$ cat config.mk
export PLATFORM = asap7
export DESIGN_NAME = hex_scroll_ctrl
export DESIGN_NICKNAME = d
export VERILOG_FILES = /design/src/rtl/hex_scroll_ctrl.sv
export SDC_FILE = /design/constraint.sdc
export NUM_CORES = 1
export LEC_CHECK = 0
export ABC_AREA = 0
export BUFFER_PORTS_ARGS = -buffer_cell BUFx2_ASAP7_75t_R
export CORE_ASPECT_RATIO = 1.75
export CORE_MARGIN = 1.5
export CORE_UTILIZATION = 63
export CORNER = TC
export CTS_BUF_LIST = BUFx4_ASAP7_75t_R BUFx8_ASAP7_75t_R BUFx16f_ASAP7_75t_R
export DETAILED_ROUTE_END_ITERATION = 16
export PLACE_DENSITY = 0.84
export SLEW_MARGIN = 20
export SYNTH_ARGS = -nofsm -noshare
export SYNTH_HDL_FRONTEND = slang
export SYNTH_SLANG_ARGS = --single-unit
$ cat constraint.sdc
# times in ps, capacitances in fF
create_clock -name CLOCK_50 -period 650 [get_ports CLOCK_50]
set_input_delay 32.5 -clock CLOCK_50 [delete_from_list [all_inputs] [get_ports CLOCK_50]]
set_output_delay 32.5 -clock CLOCK_50 [all_outputs]
set_load 0.5 [all_outputs]
$ cat src/rtl/hex_scroll_ctrl.sv
// hex_scroll_ctrl: 16-entry segment buffer plus a self-timed scroll
// sequencer for the eight-digit seven-segment marquee. Each step moves the
// message one digit from HEX7 toward HEX0 (or back when dir=1), with blank
// lead-in and lead-out frames on either side of the text.
module hex_scroll_ctrl #(
  parameter int CLK_HZ  = 50000000,
  parameter int STEP_HZ = 1,
  parameter int MAX_LEN = 16
) (
  input  logic       CLOCK_50,
  input  logic       RESET_N,
  input  logic       wr_en,
  input  logic [3:0] wr_addr,
  input  logic [6:0] wr_data,
  input  logic [4:0] msg_len,
  input  logic       run,
  input  logic       dir,
  output logic       step_tick,
  output logic       wrap,
  output logic [6:0] HEX7,
  output logic [6:0] HEX6,
  output logic [6:0] HEX5,
  output logic [6:0] HEX4,
  output logic [6:0] HEX3,
  output logic [6:0] HEX2,
  output logic [6:0] HEX1,
  output logic [6:0] HEX0
);

  localparam int          DIV     = CLK_HZ / STEP_HZ;
  localparam int          PW      = (DIV > 1) ? $clog2(DIV) : 1;
  localparam logic [PW-1:0] TC    = PW'(DIV - 1);
  localparam logic [4:0]  LEN_MAX = 5'(MAX_LEN);
  localparam logic [6:0]  BLANK   = 7'h7F;

  logic [PW-1:0] r_presc;
  logic [4:0]    r_f;
  logic          r_wrap;
  logic [6:0]    r_buf [16];
  logic [6:0]    r_hex [8];

  logic          w_tick;
  logic [4:0]    w_len;
  logic [4:0]    w_last;
  logic [4:0]    w_f_next;
  logic          w_wrap_next;
  logic [6:0]    w_digit [8];

  // Tick only while running, so a freeze can never let a step slip through.
  assign w_tick    = run && (r_presc == TC);
  assign step_tick = w_tick;
  assign wrap      = r_wrap;

  // Clamp the length: anything above the buffer depth behaves as a full buffer.
  assign w_len  = (msg_len > LEN_MAX) ? LEN_MAX : msg_len;
  assign w_last = w_len + 5'd7;

  // Step-rate prescaler: cleared and held while frozen, free-running otherwise.
  always_ff @(posedge CLOCK_50 or negedge RESET_N) begin
    if (!RESET_N) begin
      r_presc <= '0;
    end else if (!run || r_presc == TC) begin
      // NOTE: state registers use non-blocking assignment so every flop samples pre-edge values.
      r_presc <= '0;
    end else begin
      r_presc <= r_presc + 1'b1;
    end
  end

  // Next frame and wrap strobe; an out-of-range frame (after a length shrink)
  // snaps to the start of the new range and counts as a wrap.
  always_comb begin
    // NOTE: defaults first so no path through this block leaves a latch behind.
    w_f_next    = r_f;
    w_wrap_next = 1'b0;
    if (w_tick) begin
      if (w_len == 5'd0) begin
        w_f_next = 5'd0;
      end else if (!dir) begin
        if (r_f >= w_last) begin
          w_f_next    = 5'd0;
          w_wrap_next = 1'b1;
        end else begin
          w_f_next = r_f + 5'd1;
        end
      end else begin
        if (r_f == 5'd0 || r_f > w_last) begin
          w_f_next    = w_last;
          w_wrap_next = 1'b1;
        end else begin
          w_f_next = r_f - 5'd1;
        end
      end
    end
  end

  // Frame counter and its wrap pulse, registered together.
  always_ff @(posedge CLOCK_50 or negedge RESET_N) begin
    if (!RESET_N) begin
      r_f    <= 5'd0;
      r_wrap <= 1'b0;
    end else begin
      r_f    <= w_f_next;
      r_wrap <= w_wrap_next;
    end
  end

  // Message buffer; writes are accepted at any time, including mid-scroll.
  always_ff @(posedge CLOCK_50 or negedge RESET_N) begin
    if (!RESET_N) begin
      // NOTE: the buffer is deliberately reset so a fresh message starts from blanks; this forces flops, not RAM.
      for (int i = 0; i < 16; i++) r_buf[i] <= BLANK;
    end else if (wr_en) begin
      r_buf[wr_addr] <= wr_data;
    end
  end

  // Window mapping: digit d (HEX7 = 0) shows character L - f + d when that
  // index falls inside the message, blank otherwise.
  always_comb begin
    logic signed [6:0] idx;
    idx = '0;
    for (int d = 0; d < 8; d++) begin
      w_digit[d] = BLANK;
      idx = $signed({2'b00, w_len}) - $signed({2'b00, r_f}) + $signed(7'(d));
      if (idx >= 7'sd0 && idx < $signed({2'b00, w_len})) begin
        w_digit[d] = r_buf[idx[3:0]];
      end
    end
  end

  // Output registers feeding the HEX pin drivers directly.
  always_ff @(posedge CLOCK_50 or negedge RESET_N) begin
    if (!RESET_N) begin
      for (int d = 0; d < 8; d++) r_hex[d] <= BLANK;
    end else begin
      for (int d = 0; d < 8; d++) r_hex[d] <= w_digit[d];
    end
  end

  assign HEX7 = r_hex[0];
  assign HEX6 = r_hex[1];
  assign HEX5 = r_hex[2];
  assign HEX4 = r_hex[3];
  assign HEX3 = r_hex[4];
  assign HEX2 = r_hex[5];
  assign HEX1 = r_hex[6];
  assign HEX0 = r_hex[7];

endmodule

==> impl_metrics.tcl, run 1 <==
set metrics [dict create \
    synthToLayoutAreaGrowth_pct 7.880 \
    yosys_warnings 1 \
    synthDistinctLibCells 42 \
    arrival_ps 612 \
    cts_sinks 200 \
    cpMaxStageDelayCell "XNOR2x1" \
    drc 0 \
    firstDrtPassIters 7 \
    syn_area_um2 239.4 \
    yosys.area_share.simple_pct 26.83 \
    hold_path_class "primary input to flip-flop" \
    via_count 19940 \
    finalHoldViolCount 0 \
    initial_core_util_pct 63.55 \
    crit_type "flip-flop to flip-flop" \
    drt_iter0_drc 741 \
    drtAntennaViolNets 0 \
    synthXorXnorAreaFrac_pct 1.888 \
    synth_top_area_share_pct 31.67 \
    diodes 0 \
    cts_tree "built" \
    die-area_um2 510.5 \
    outcome "finished, final reports clean" \
    numCtsBuffers 17 \
    cts_setup_buffers 0 \
    synth_top_flop_cell "DFFASRHQNx1" \
    power.density_cell_area_mw_per_mm2 6126 \
    fp.dieH_um 28.79 \
    fin_area_um2 258.3 \
    synth_compound_area_share_pct 31.51 \
    clk_latency_ps 90 \
    fin_crit_sh_pct 84.84 \
    wl_m2_mm 1.779 \
    ctsHoldBuffers 14 \
    path_buf_inv 1 \
    slew_headroom_pct 15.62 \
    wl_m4_um 750 \
    drive_above_1_share_pct 25.11 \
    clock_path_buffers 2 \
    dp_cells 2151 \
    netlist_top_cells_count "214 x AND3x1, 200 x DFFASRHQNx1, 166 x BUFx2" \
    grt_usage_pct 15.19 \
    total_power_uw 1582 \
    crit_path_start_kind "flip-flop" \
    synthAdderAreaFrac_pct 0.4689 \
    ys_top_cells_by_area "DFFASRHQNx1 32%, AND3x1 7.8%, AO21x1 6.0%" \
    grt_pass1_vias 17100 \
    synth_cells 1846 \
    cap_violations 0 \
    wl_per_cell_um 3.029 \
    cp_cell_sequence "BUFx3, NOR2x1, AND3x1, OR4x1, AND4x2, XNOR2x1, OR2x2, AO211x2, OR3x1" \
    gp_congestion 0.6642 \
    slew_violations 0 \
    skew_ps 14.45 \
    setup-tns-final_ps 0 \
    rsz0062_at_grt "false" \
    grt_pass1_wl_mm 9.811 \
    dp_hpwl_mm 4.976 \
    io_buffers 78 \
    tightest_slew_ps 270.0 \
    vdd_drop_max_mv 3.154 \
    htreeDepth 4 \
    setup_viol 0 \
    max_stage_delay_ps 107 \
    yosysSeqAreaShare_pct 31.67 \
    critPathTopFamily "simple AND/OR/NAND/NOR gates" \
    via_per_inst 9.076 \
    io-pin-count 79 \
    cp.required_ps 711 \
    timing.fmax_mhz 1813 \
    yosysMostFrequentCell "AND3x1" \
    wl_m3_mm 3.637 \
    synth-seq-cells 200 \
    grt_max_degree 113 \
    worstPathMaxFanout 31 \
    nets 2016 \
    synth_comb_area_leader "compound AO/OA/AOI/OAI gates" \
    overflow 0 \
    die_w_um 17.74 \
    row_count 95 \
    cts.clk_slew.worst_paths_ps 25 \
    final_cells 2197 \
    clock-root-buffer "BUFx8" \
    syn_avg_cell_area_um2 0.1297 \
    crit_path_end_kind "flip-flop" \
    p_leak_uw 0.1735 \
    routed_wl_mm 6.654 \
    coreArea_um2 376.7 \
    synth_top_area_cell "DFFASRHQNx1" \
    placedInstanceArea_um2 248.1 \
    period_needed_ps 551.5 \
    cts_resized 0 \
    synth-async-reset-ratio_pct 100.0 \
]
[metal layers]
metal | up-vias | share of wire [%] | track usage, %
M2 | 10690 | 27 | 29.45
M3 | 2095 | 55 | 34.50
M6 | 4 | 0.015 | 0
M5 | 6 | 7.0 | 7.041
M1 | 6869 | - | -
M7 | - | 0.27 | 0.3820
M4 | 280 | 11 | 2.336
[worst paths after layout]
kind / from / end / slack (ps) / cells after the start
worst min register to register: r_presc[4] / r_presc[4] / 69 / 2
max in group asynchronous: RESET_N / r_buf[103] / 455 / 5
worst min-delay path: wr_data[1] / r_buf[15] / 6 / 3
min in group asynchronous: RESET_N / HEX1[0] / 13 / 4
worst max register to register: r_f[0] / HEX5[2] / 99 / 9
worst max-delay path: r_f[0] / HEX5[2] / 99 / 9
[metrics by stage]
step	setup WS [ps]	hold WS, ps	utilization (%)
2_1_floorplan	144.3	5.832	-
3_3_place_gp	110.9	62.82	65.85
3_5_place_dp	98.93	64.68	65.85
4_1_cts	112.7	10.80	68.55
5_1_grt	89.28	12.14	68.55
6_report	98.52	6.240	68.55
[cells by family (layout without fill, tap and decap cells)]
family / Yosys count / after routing
and+or+nand+nor: 701 / 701
AOI/OAI and AO/OA: 622 / 622
buffers and inverters: 286 / 248
DFF: 200 / 200
xor gates and xnor gates: 28 / 28
adders and majority gates: 8 / 8
other: 1 / 200
[final cells by class]
type                       count  area (µm²)
inverter                     102       4.461
tap                          190       5.540
sequential                   200       75.82
timing repair buffer         114       9.200
clock inverter                15       3.864
tie                          200       8.748
multi-input combinational   1359       145.3
clock buffer                  17       5.307
fill                        1971       118.5
[worst reg2reg max path: cells and delay by family, from the launching register on]
| family | cells | stage delay, ps |
|---|---|---|
| compound gates | 1 | 39 |
| xor+xnor | 1 | 108 |
| buf+inv | 1 | 41 |
| flops | 1 | 67 |
| simple gates | 6 | 276 |
[placed cells by master (no fill, tap or decap), types with 59 or more instances in the layout]
cell and count:
AOI211x1 59, AND3x1 214, NOR2x1 77, INVx1 102
OA21x2 123, DFFASRHQNx1 200, AO21x1 163, NAND2x1 120
OA211x2 99, OR3x1 124, AO221x1 73, BUFx2 91
TIEHIx1 200
[sequential cells by signal, summed over array words and instances (netlist names)]
signal	count
HEX6	7
HEX0	7
r_buf	112
HEX1	7
HEX7	7
r_f	5
HEX5	7
HEX3	7
wrap	1
HEX4	7
r_presc	26
HEX2	7
[power by group]
part           switching [µW]  internal, µW  total, µW
Combinational             370           339        709
Sequential               87.3           401        488
Clock                     188           197        386
Power figures use the tool's default switching activity.
==> inputs of run 2 (changes only) <==
--- a/config.mk
+++ b/config.mk
@@ -9,11 +9,11 @@
 export BUFFER_PORTS_ARGS = -buffer_cell BUFx2_ASAP7_75t_R
 export CORE_ASPECT_RATIO = 1.75
 export CORE_MARGIN = 1.5
-export CORE_UTILIZATION = 63
+export CORE_UTILIZATION = 57
 export CORNER = TC
 export CTS_BUF_LIST = BUFx4_ASAP7_75t_R BUFx8_ASAP7_75t_R BUFx16f_ASAP7_75t_R
 export DETAILED_ROUTE_END_ITERATION = 16
-export PLACE_DENSITY = 0.84
+export PLACE_DENSITY = 0.81
 export SLEW_MARGIN = 20
 export SYNTH_ARGS = -nofsm -noshare
 export SYNTH_HDL_FRONTEND = slang
==> constraint.sdc (replaced) <==
# times in ps, capacitances in fF
create_clock -name CLOCK_50 -period 495 [get_ports CLOCK_50]
set_input_delay 24.75 -clock CLOCK_50 [delete_from_list [all_inputs] [get_ports CLOCK_50]]
set_output_delay 24.75 -clock CLOCK_50 [all_outputs]
set_load 0.5 [all_outputs]
==> impl_metrics.tcl, run 2 (synthesis gave the netlist of run 1 again) <==
set metrics [dict create \
    seq_area_um2 75.82 \
    r2r-end "HEX0[0]" \
    skew_ps 19.24 \
    routed_wl_mm 6.802 \
    reg2reg_depth 10 \
    wl_m4_um 664 \
    crit_path_start_kind "flip-flop" \
    setup_viol 0 \
    numCtsBuffers 17 \
    tightest_slew_ps 208.0 \
    top_register "r_buf" \
    grt_usage_pct 14.17 \
    io_buffers 78 \
    layout_commonest_cell "AND3x1" \
    grt_pass1_vias 17390 \
    die-area_um2 556.8 \
    top_layer "M7" \
    largest_register_ffs 112 \
    grt_max_degree 113 \
    cp.required_ps 569 \
    critPathLaunch "r_f[0]" \
    firstDrtPassIters 5 \
    wl_per_cell_um 3.002 \
    final_core_util_pct 64.08 \
    crit_path_end_kind "flip-flop" \
    drt_iter0_drc 683 \
    nets 2077 \
    drtAntennaViolNets 0 \
    initial_core_util_pct 57.99 \
    multiInputGateArea_um2 145.4 \
    r2r_start "r_f[0]" \
    period_needed_ps 494.1 \
    clock_path_buffers 2 \
    clk_latency_ps 92 \
    wl_m3_mm 3.680 \
    power.density_cell_area_mw_per_mm2 7959 \
    via_count 20110 \
    diodes 0 \
    setup-tns-final_ps 0 \
    fp.dieH_um 30.11 \
    wl_m2_mm 1.861 \
    regToRegSetupSlack_ps 0.9 \
    crit_type "flip-flop to flip-flop" \
    outcome "finished, final reports clean" \
    vdd_drop_max_mv 4.157 \
    dp_cells 2201 \
    clock-root-buffer "BUFx8" \
    cap_violations 0 \
    drive_above_1_share_pct 27.47 \
    final_cells 2266 \
    cts_tree "built" \
    grt_pass1_wl_mm 9.941 \
    critPathCapture "HEX0[0]" \
    top_regs "r_buf (112), r_presc (26)" \
    drc 0 \
    nFillCells 2113 \
    slew_headroom_pct 34.99 \
    rsz0062_at_grt "true" \
    hold_ws_ps 2.956 \
    synthToLayoutAreaGrowth_pct 10.49 \
    row_count 99 \
    final_cell_mix "214 x AND3x1, 200 x DFFASRHQNx1, 200 x TIEHIx1" \
    cts.clk_slew.worst_paths_ps 17 \
    via_per_inst 8.872 \
    slew_violations 0 \
    htreeDepth 4 \
    timing.fmax_mhz 2024 \
    hold_path_class "primary input to flip-flop" \
    overflow 0 \
    p_leak_uw 0.1832 \
    cts_sinks 200 \
    die_w_um 18.49 \
    total_power_uw 2105 \
    fin_crit_sh_pct 99.81 \
    dp_hpwl_mm 5.149 \
    arrival_ps 569 \
    worstPathMaxFanout 112 \
    io-pin-count 79 \
    gp_congestion 0.6705 \
    coreArea_um2 412.8 \
    finalHoldViolCount 0 \
]
## run 2: per-stage QoR
stage | setup WS, ps | instance area (µm²)
final | 0.9180 | 264.5
after detailed placement | -44.49 | 252.9
after floorplan | -1.527 | 248.1
after global routing | -7.493 | 264.5
after global placement | -38.58 | 252.9
after CTS | 0.2323 | 263.3
## run 2: report_power, final
group / internal, µW / switching, µW / leakage [µW]
registers: 527 / 120 / 0.0368
clock network: 258 / 235 / 0.0112
logic: 467 / 498 / 0.135
## run 2: metal layers
layer  GRT usage, %  vias to the layer above
M3            31.81                     1946
M6          0.01102                        6
M2            26.70                    10870
M5            7.990                        6
M1                -                     6991
M4            1.988                      290
M7           0.4726                        -
## run 2: worst min-delay path by stage
stage | slack, ps | startpoint | to | depth (start not counted)
floorplan | -2 | RESET_N | HEX0[0] | 0
global placement | 53 | run | r_presc[1] | 2
detailed placement | 54 | run | r_presc[1] | 2
CTS | 0.2 | wr_data[5] | r_buf[103] | 3
global route | 2 | dir | r_f[0] | 4
finish | 3 | dir | r_f[4] | 4
## run 2: area by class of cell
type | instances | area share [%]
Multi-Input combinational cell | 1359 | 54.95
Clock buffer | 18 | 2.045
Inverter | 102 | 1.692
Tap cell | 198 | 2.183
Timing Repair Buffer | 175 | 5.942
Sequential cell | 200 | 28.66
Tie cell | 200 | 3.307
Clock inverter | 14 | 1.218
## run 2: critical path: stages, from the launching register on
cell and delay [ps]:
DFFASRHQNx1 75, BUFx6f 28, AND2x2 24, XNOR2x2 38, OR3x2 47, NAND2x1 26
BUFx24 38, AOI211x1 50, OR3x1 38, OA211x2 37, OR3x1 30
## run 2: repair_timing
action / 4_1_cts / 5_1_grt
setup endpoints to repair: 54 / 31
cloned: 0 / 2
setup buffers: 1 / 6
hold buffers: 22 / 2
hold endpoints to repair: 192 / 10
gates resized for setup: 0 / 8
pin swaps: 0 / 9
==> inputs of run 3 (changes only) <==
--- a/config.mk
+++ b/config.mk
@@ -14,7 +14,9 @@
 export CTS_BUF_LIST = BUFx4_ASAP7_75t_R BUFx8_ASAP7_75t_R BUFx16f_ASAP7_75t_R
 export DETAILED_ROUTE_END_ITERATION = 16
 export PLACE_DENSITY = 0.81
+export RECOVER_POWER = 100
 export SLEW_MARGIN = 20
 export SYNTH_ARGS = -nofsm -noshare
 export SYNTH_HDL_FRONTEND = slang
 export SYNTH_SLANG_ARGS = --single-unit
+export TNS_END_PERCENT = 20
==> impl_metrics.tcl, run 3 (synthesis gave the netlist of run 1 again) <==
set metrics [dict create \
    numCtsBuffers 17 \
    tightest_slew_ps 325.6 \
    drc 0 \
    dp_slack_ps 10.31 \
    worstPathMaxFanout 16 \
    reg2reg_depth 11 \
    holdPathEnd "r_presc[1]" \
    top_register "r_buf" \
    clk_latency_ps 87 \
    min_from "run" \
    dp_cells 2193 \
    grt_max_degree 113 \
    wl_per_cell_um 3.042 \
    final_cells 2241 \
    top_regs "r_buf (112), r_presc (26)" \
    cap_violations 0 \
    final_cell_mix "214 x AND3x1, 200 x DFFASRHQNx1, 200 x TIEHIx1" \
    r2r-end "HEX6[5]" \
    timing.fmax_mhz 2043 \
    crit_path_start_kind "flip-flop" \
    gp_congestion 0.6695 \
    htreeDepth 4 \
    synthToLayoutAreaGrowth_pct 9.032 \
    crit_type "flip-flop to flip-flop" \
    cp.required_ps 557 \
    nFillCells 2148 \
    slew_violations 34 \
    rsz0062_at_grt "false" \
    hold_path_class "primary input to flip-flop" \
    wl_m3_mm 3.683 \
    via_per_inst 8.971 \
    crit_path_end_kind "flip-flop" \
    drtAntennaViolNets 0 \
    firstDrtPassIters 5 \
    dp_hpwl_mm 5.152 \
    io_buffers 78 \
    row_count 99 \
    r2r_start "r_f[1]" \
    p_leak_uw 0.1786 \
    wl_m4_um 756 \
    slew_headroom_pct -1.735 \
    regToRegSetupSlack_ps 5 \
    cts_tree "built" \
    layout_commonest_cell "AND3x1" \
    wl_m2_mm 1.804 \
    largest_register_ffs 112 \
    violations "negative hold slack, max-slew violations" \
    io-pin-count 79 \
    total_power_uw 2083 \
    routed_wl_mm 6.818 \
    die-area_um2 556.8 \
    grt_usage_pct 14.23 \
    worstHoldPathCells 4 \
    arrival_ps 551 \
    overflow 0 \
    outcome "finished with violations" \
    clock_path_buffers 2 \
    diodes 0 \
    setup_viol 0 \
    final_core_util_pct 63.23 \
    setup_ws_ps 5.409 \
    period_needed_ps 489.6 \
    nets 2053 \
    skew_ps 10.30 \
    coreArea_um2 412.8 \
    drive_above_1_share_pct 26.53 \
    cts.clk_slew.worst_paths_ps 16 \
    finalHoldViolCount 2 \
    cts_sinks 200 \
    fin_crit_sh_pct 98.91 \
    initial_core_util_pct 57.99 \
    drt_iter0_drc 811 \
    vdd_drop_max_mv 4.690 \
    grt_pass1_vias 17230 \
    grt_pass1_wl_mm 9.977 \
    die_w_um 18.49 \
    power.density_cell_area_mw_per_mm2 7980 \
    via_count 20100 \
    fp.dieH_um 30.11 \
    critPathLaunch "r_f[1]" \
    clock-root-buffer "BUFx8" \
    hold_ws_ps -0.3469 \
]
## run 3: worst max-delay path by stage
stage | end | slack (ps) | cells past startpoint
floorplan | r_f[4] | -2 | 12
global placement | HEX4[0] | 16 | 12
detailed placement | HEX4[3] | 10 | 12
CTS | HEX4[5] | 2 | 12
global route | HEX4[5] | 1 | 12
finish | HEX6[5] | 5 | 11
## run 3: final cells by class
cell class,instances,area [µm²],area share [%]
well taps,198,5.774,2.212
clock buffers,17,5.307,2.033
tie cells,200,8.748,3.351
clock inverters,14,2.522,0.9663
multi-input cells,1359,145.3,55.68
flip-flops and latches,200,75.82,29.05
inverters,102,4.476,1.715
repair buffers,151,13.03,4.994
## run 3: stage by stage
step | TNS, ps | cell area (µm²) | hold WS, ps
6_report | 0 | 261.0 | -0.3469
5_1_grt | 0 | 261.0 | 0.4332
3_5_place_dp | 0 | 252.0 | 45.00
2_1_floorplan | -2.084 | 248.1 | -1.918
4_1_cts | 0 | 260.9 | 0.1715
3_3_place_gp | 0 | 252.0 | 46.11
## run 3: worst max-delay path, cell delays in order (launching register included)
cell,delay [ps]
DFFASRHQNx1,74
OR2x2,33
OA211x2,42
MAJx2,33
MAJx2,31
FAx1,52
BUFx6f,37
NAND2x1,21
INVx1,20
AO221x1,34
OA33x2,63
OAI21x1,15
## run 3: timing repair
item / 4_1_cts / 5_1_grt
hold buffers: 14 / 1
setup buffers: 0 / 1
endpoints found under the hold margin: 171 / 1
gates resized for setup: 0 / 3
setup endpoints to repair: 0 / 12
## run 3: report_power, final
group | switching [µW] | internal [µW] | total [µW] | leakage, µW
sequential | 122 | 527 | 649 | 0.0368
clock | 229 | 252 | 482 | 0.0109
combinational | 492 | 460 | 952 | 0.131
total | 843 | 1240 | 2080 | 0.179
## run 3: metal layers
layer | GRT usage (%) | share of wire (%)
M4 | 2.463 | 11
M2 | 26.84 | 26
M6 | 0.01102 | 0.015
M3 | 32.05 | 54
M5 | 7.391 | 8.1
M7 | 0.3922 | 0.31
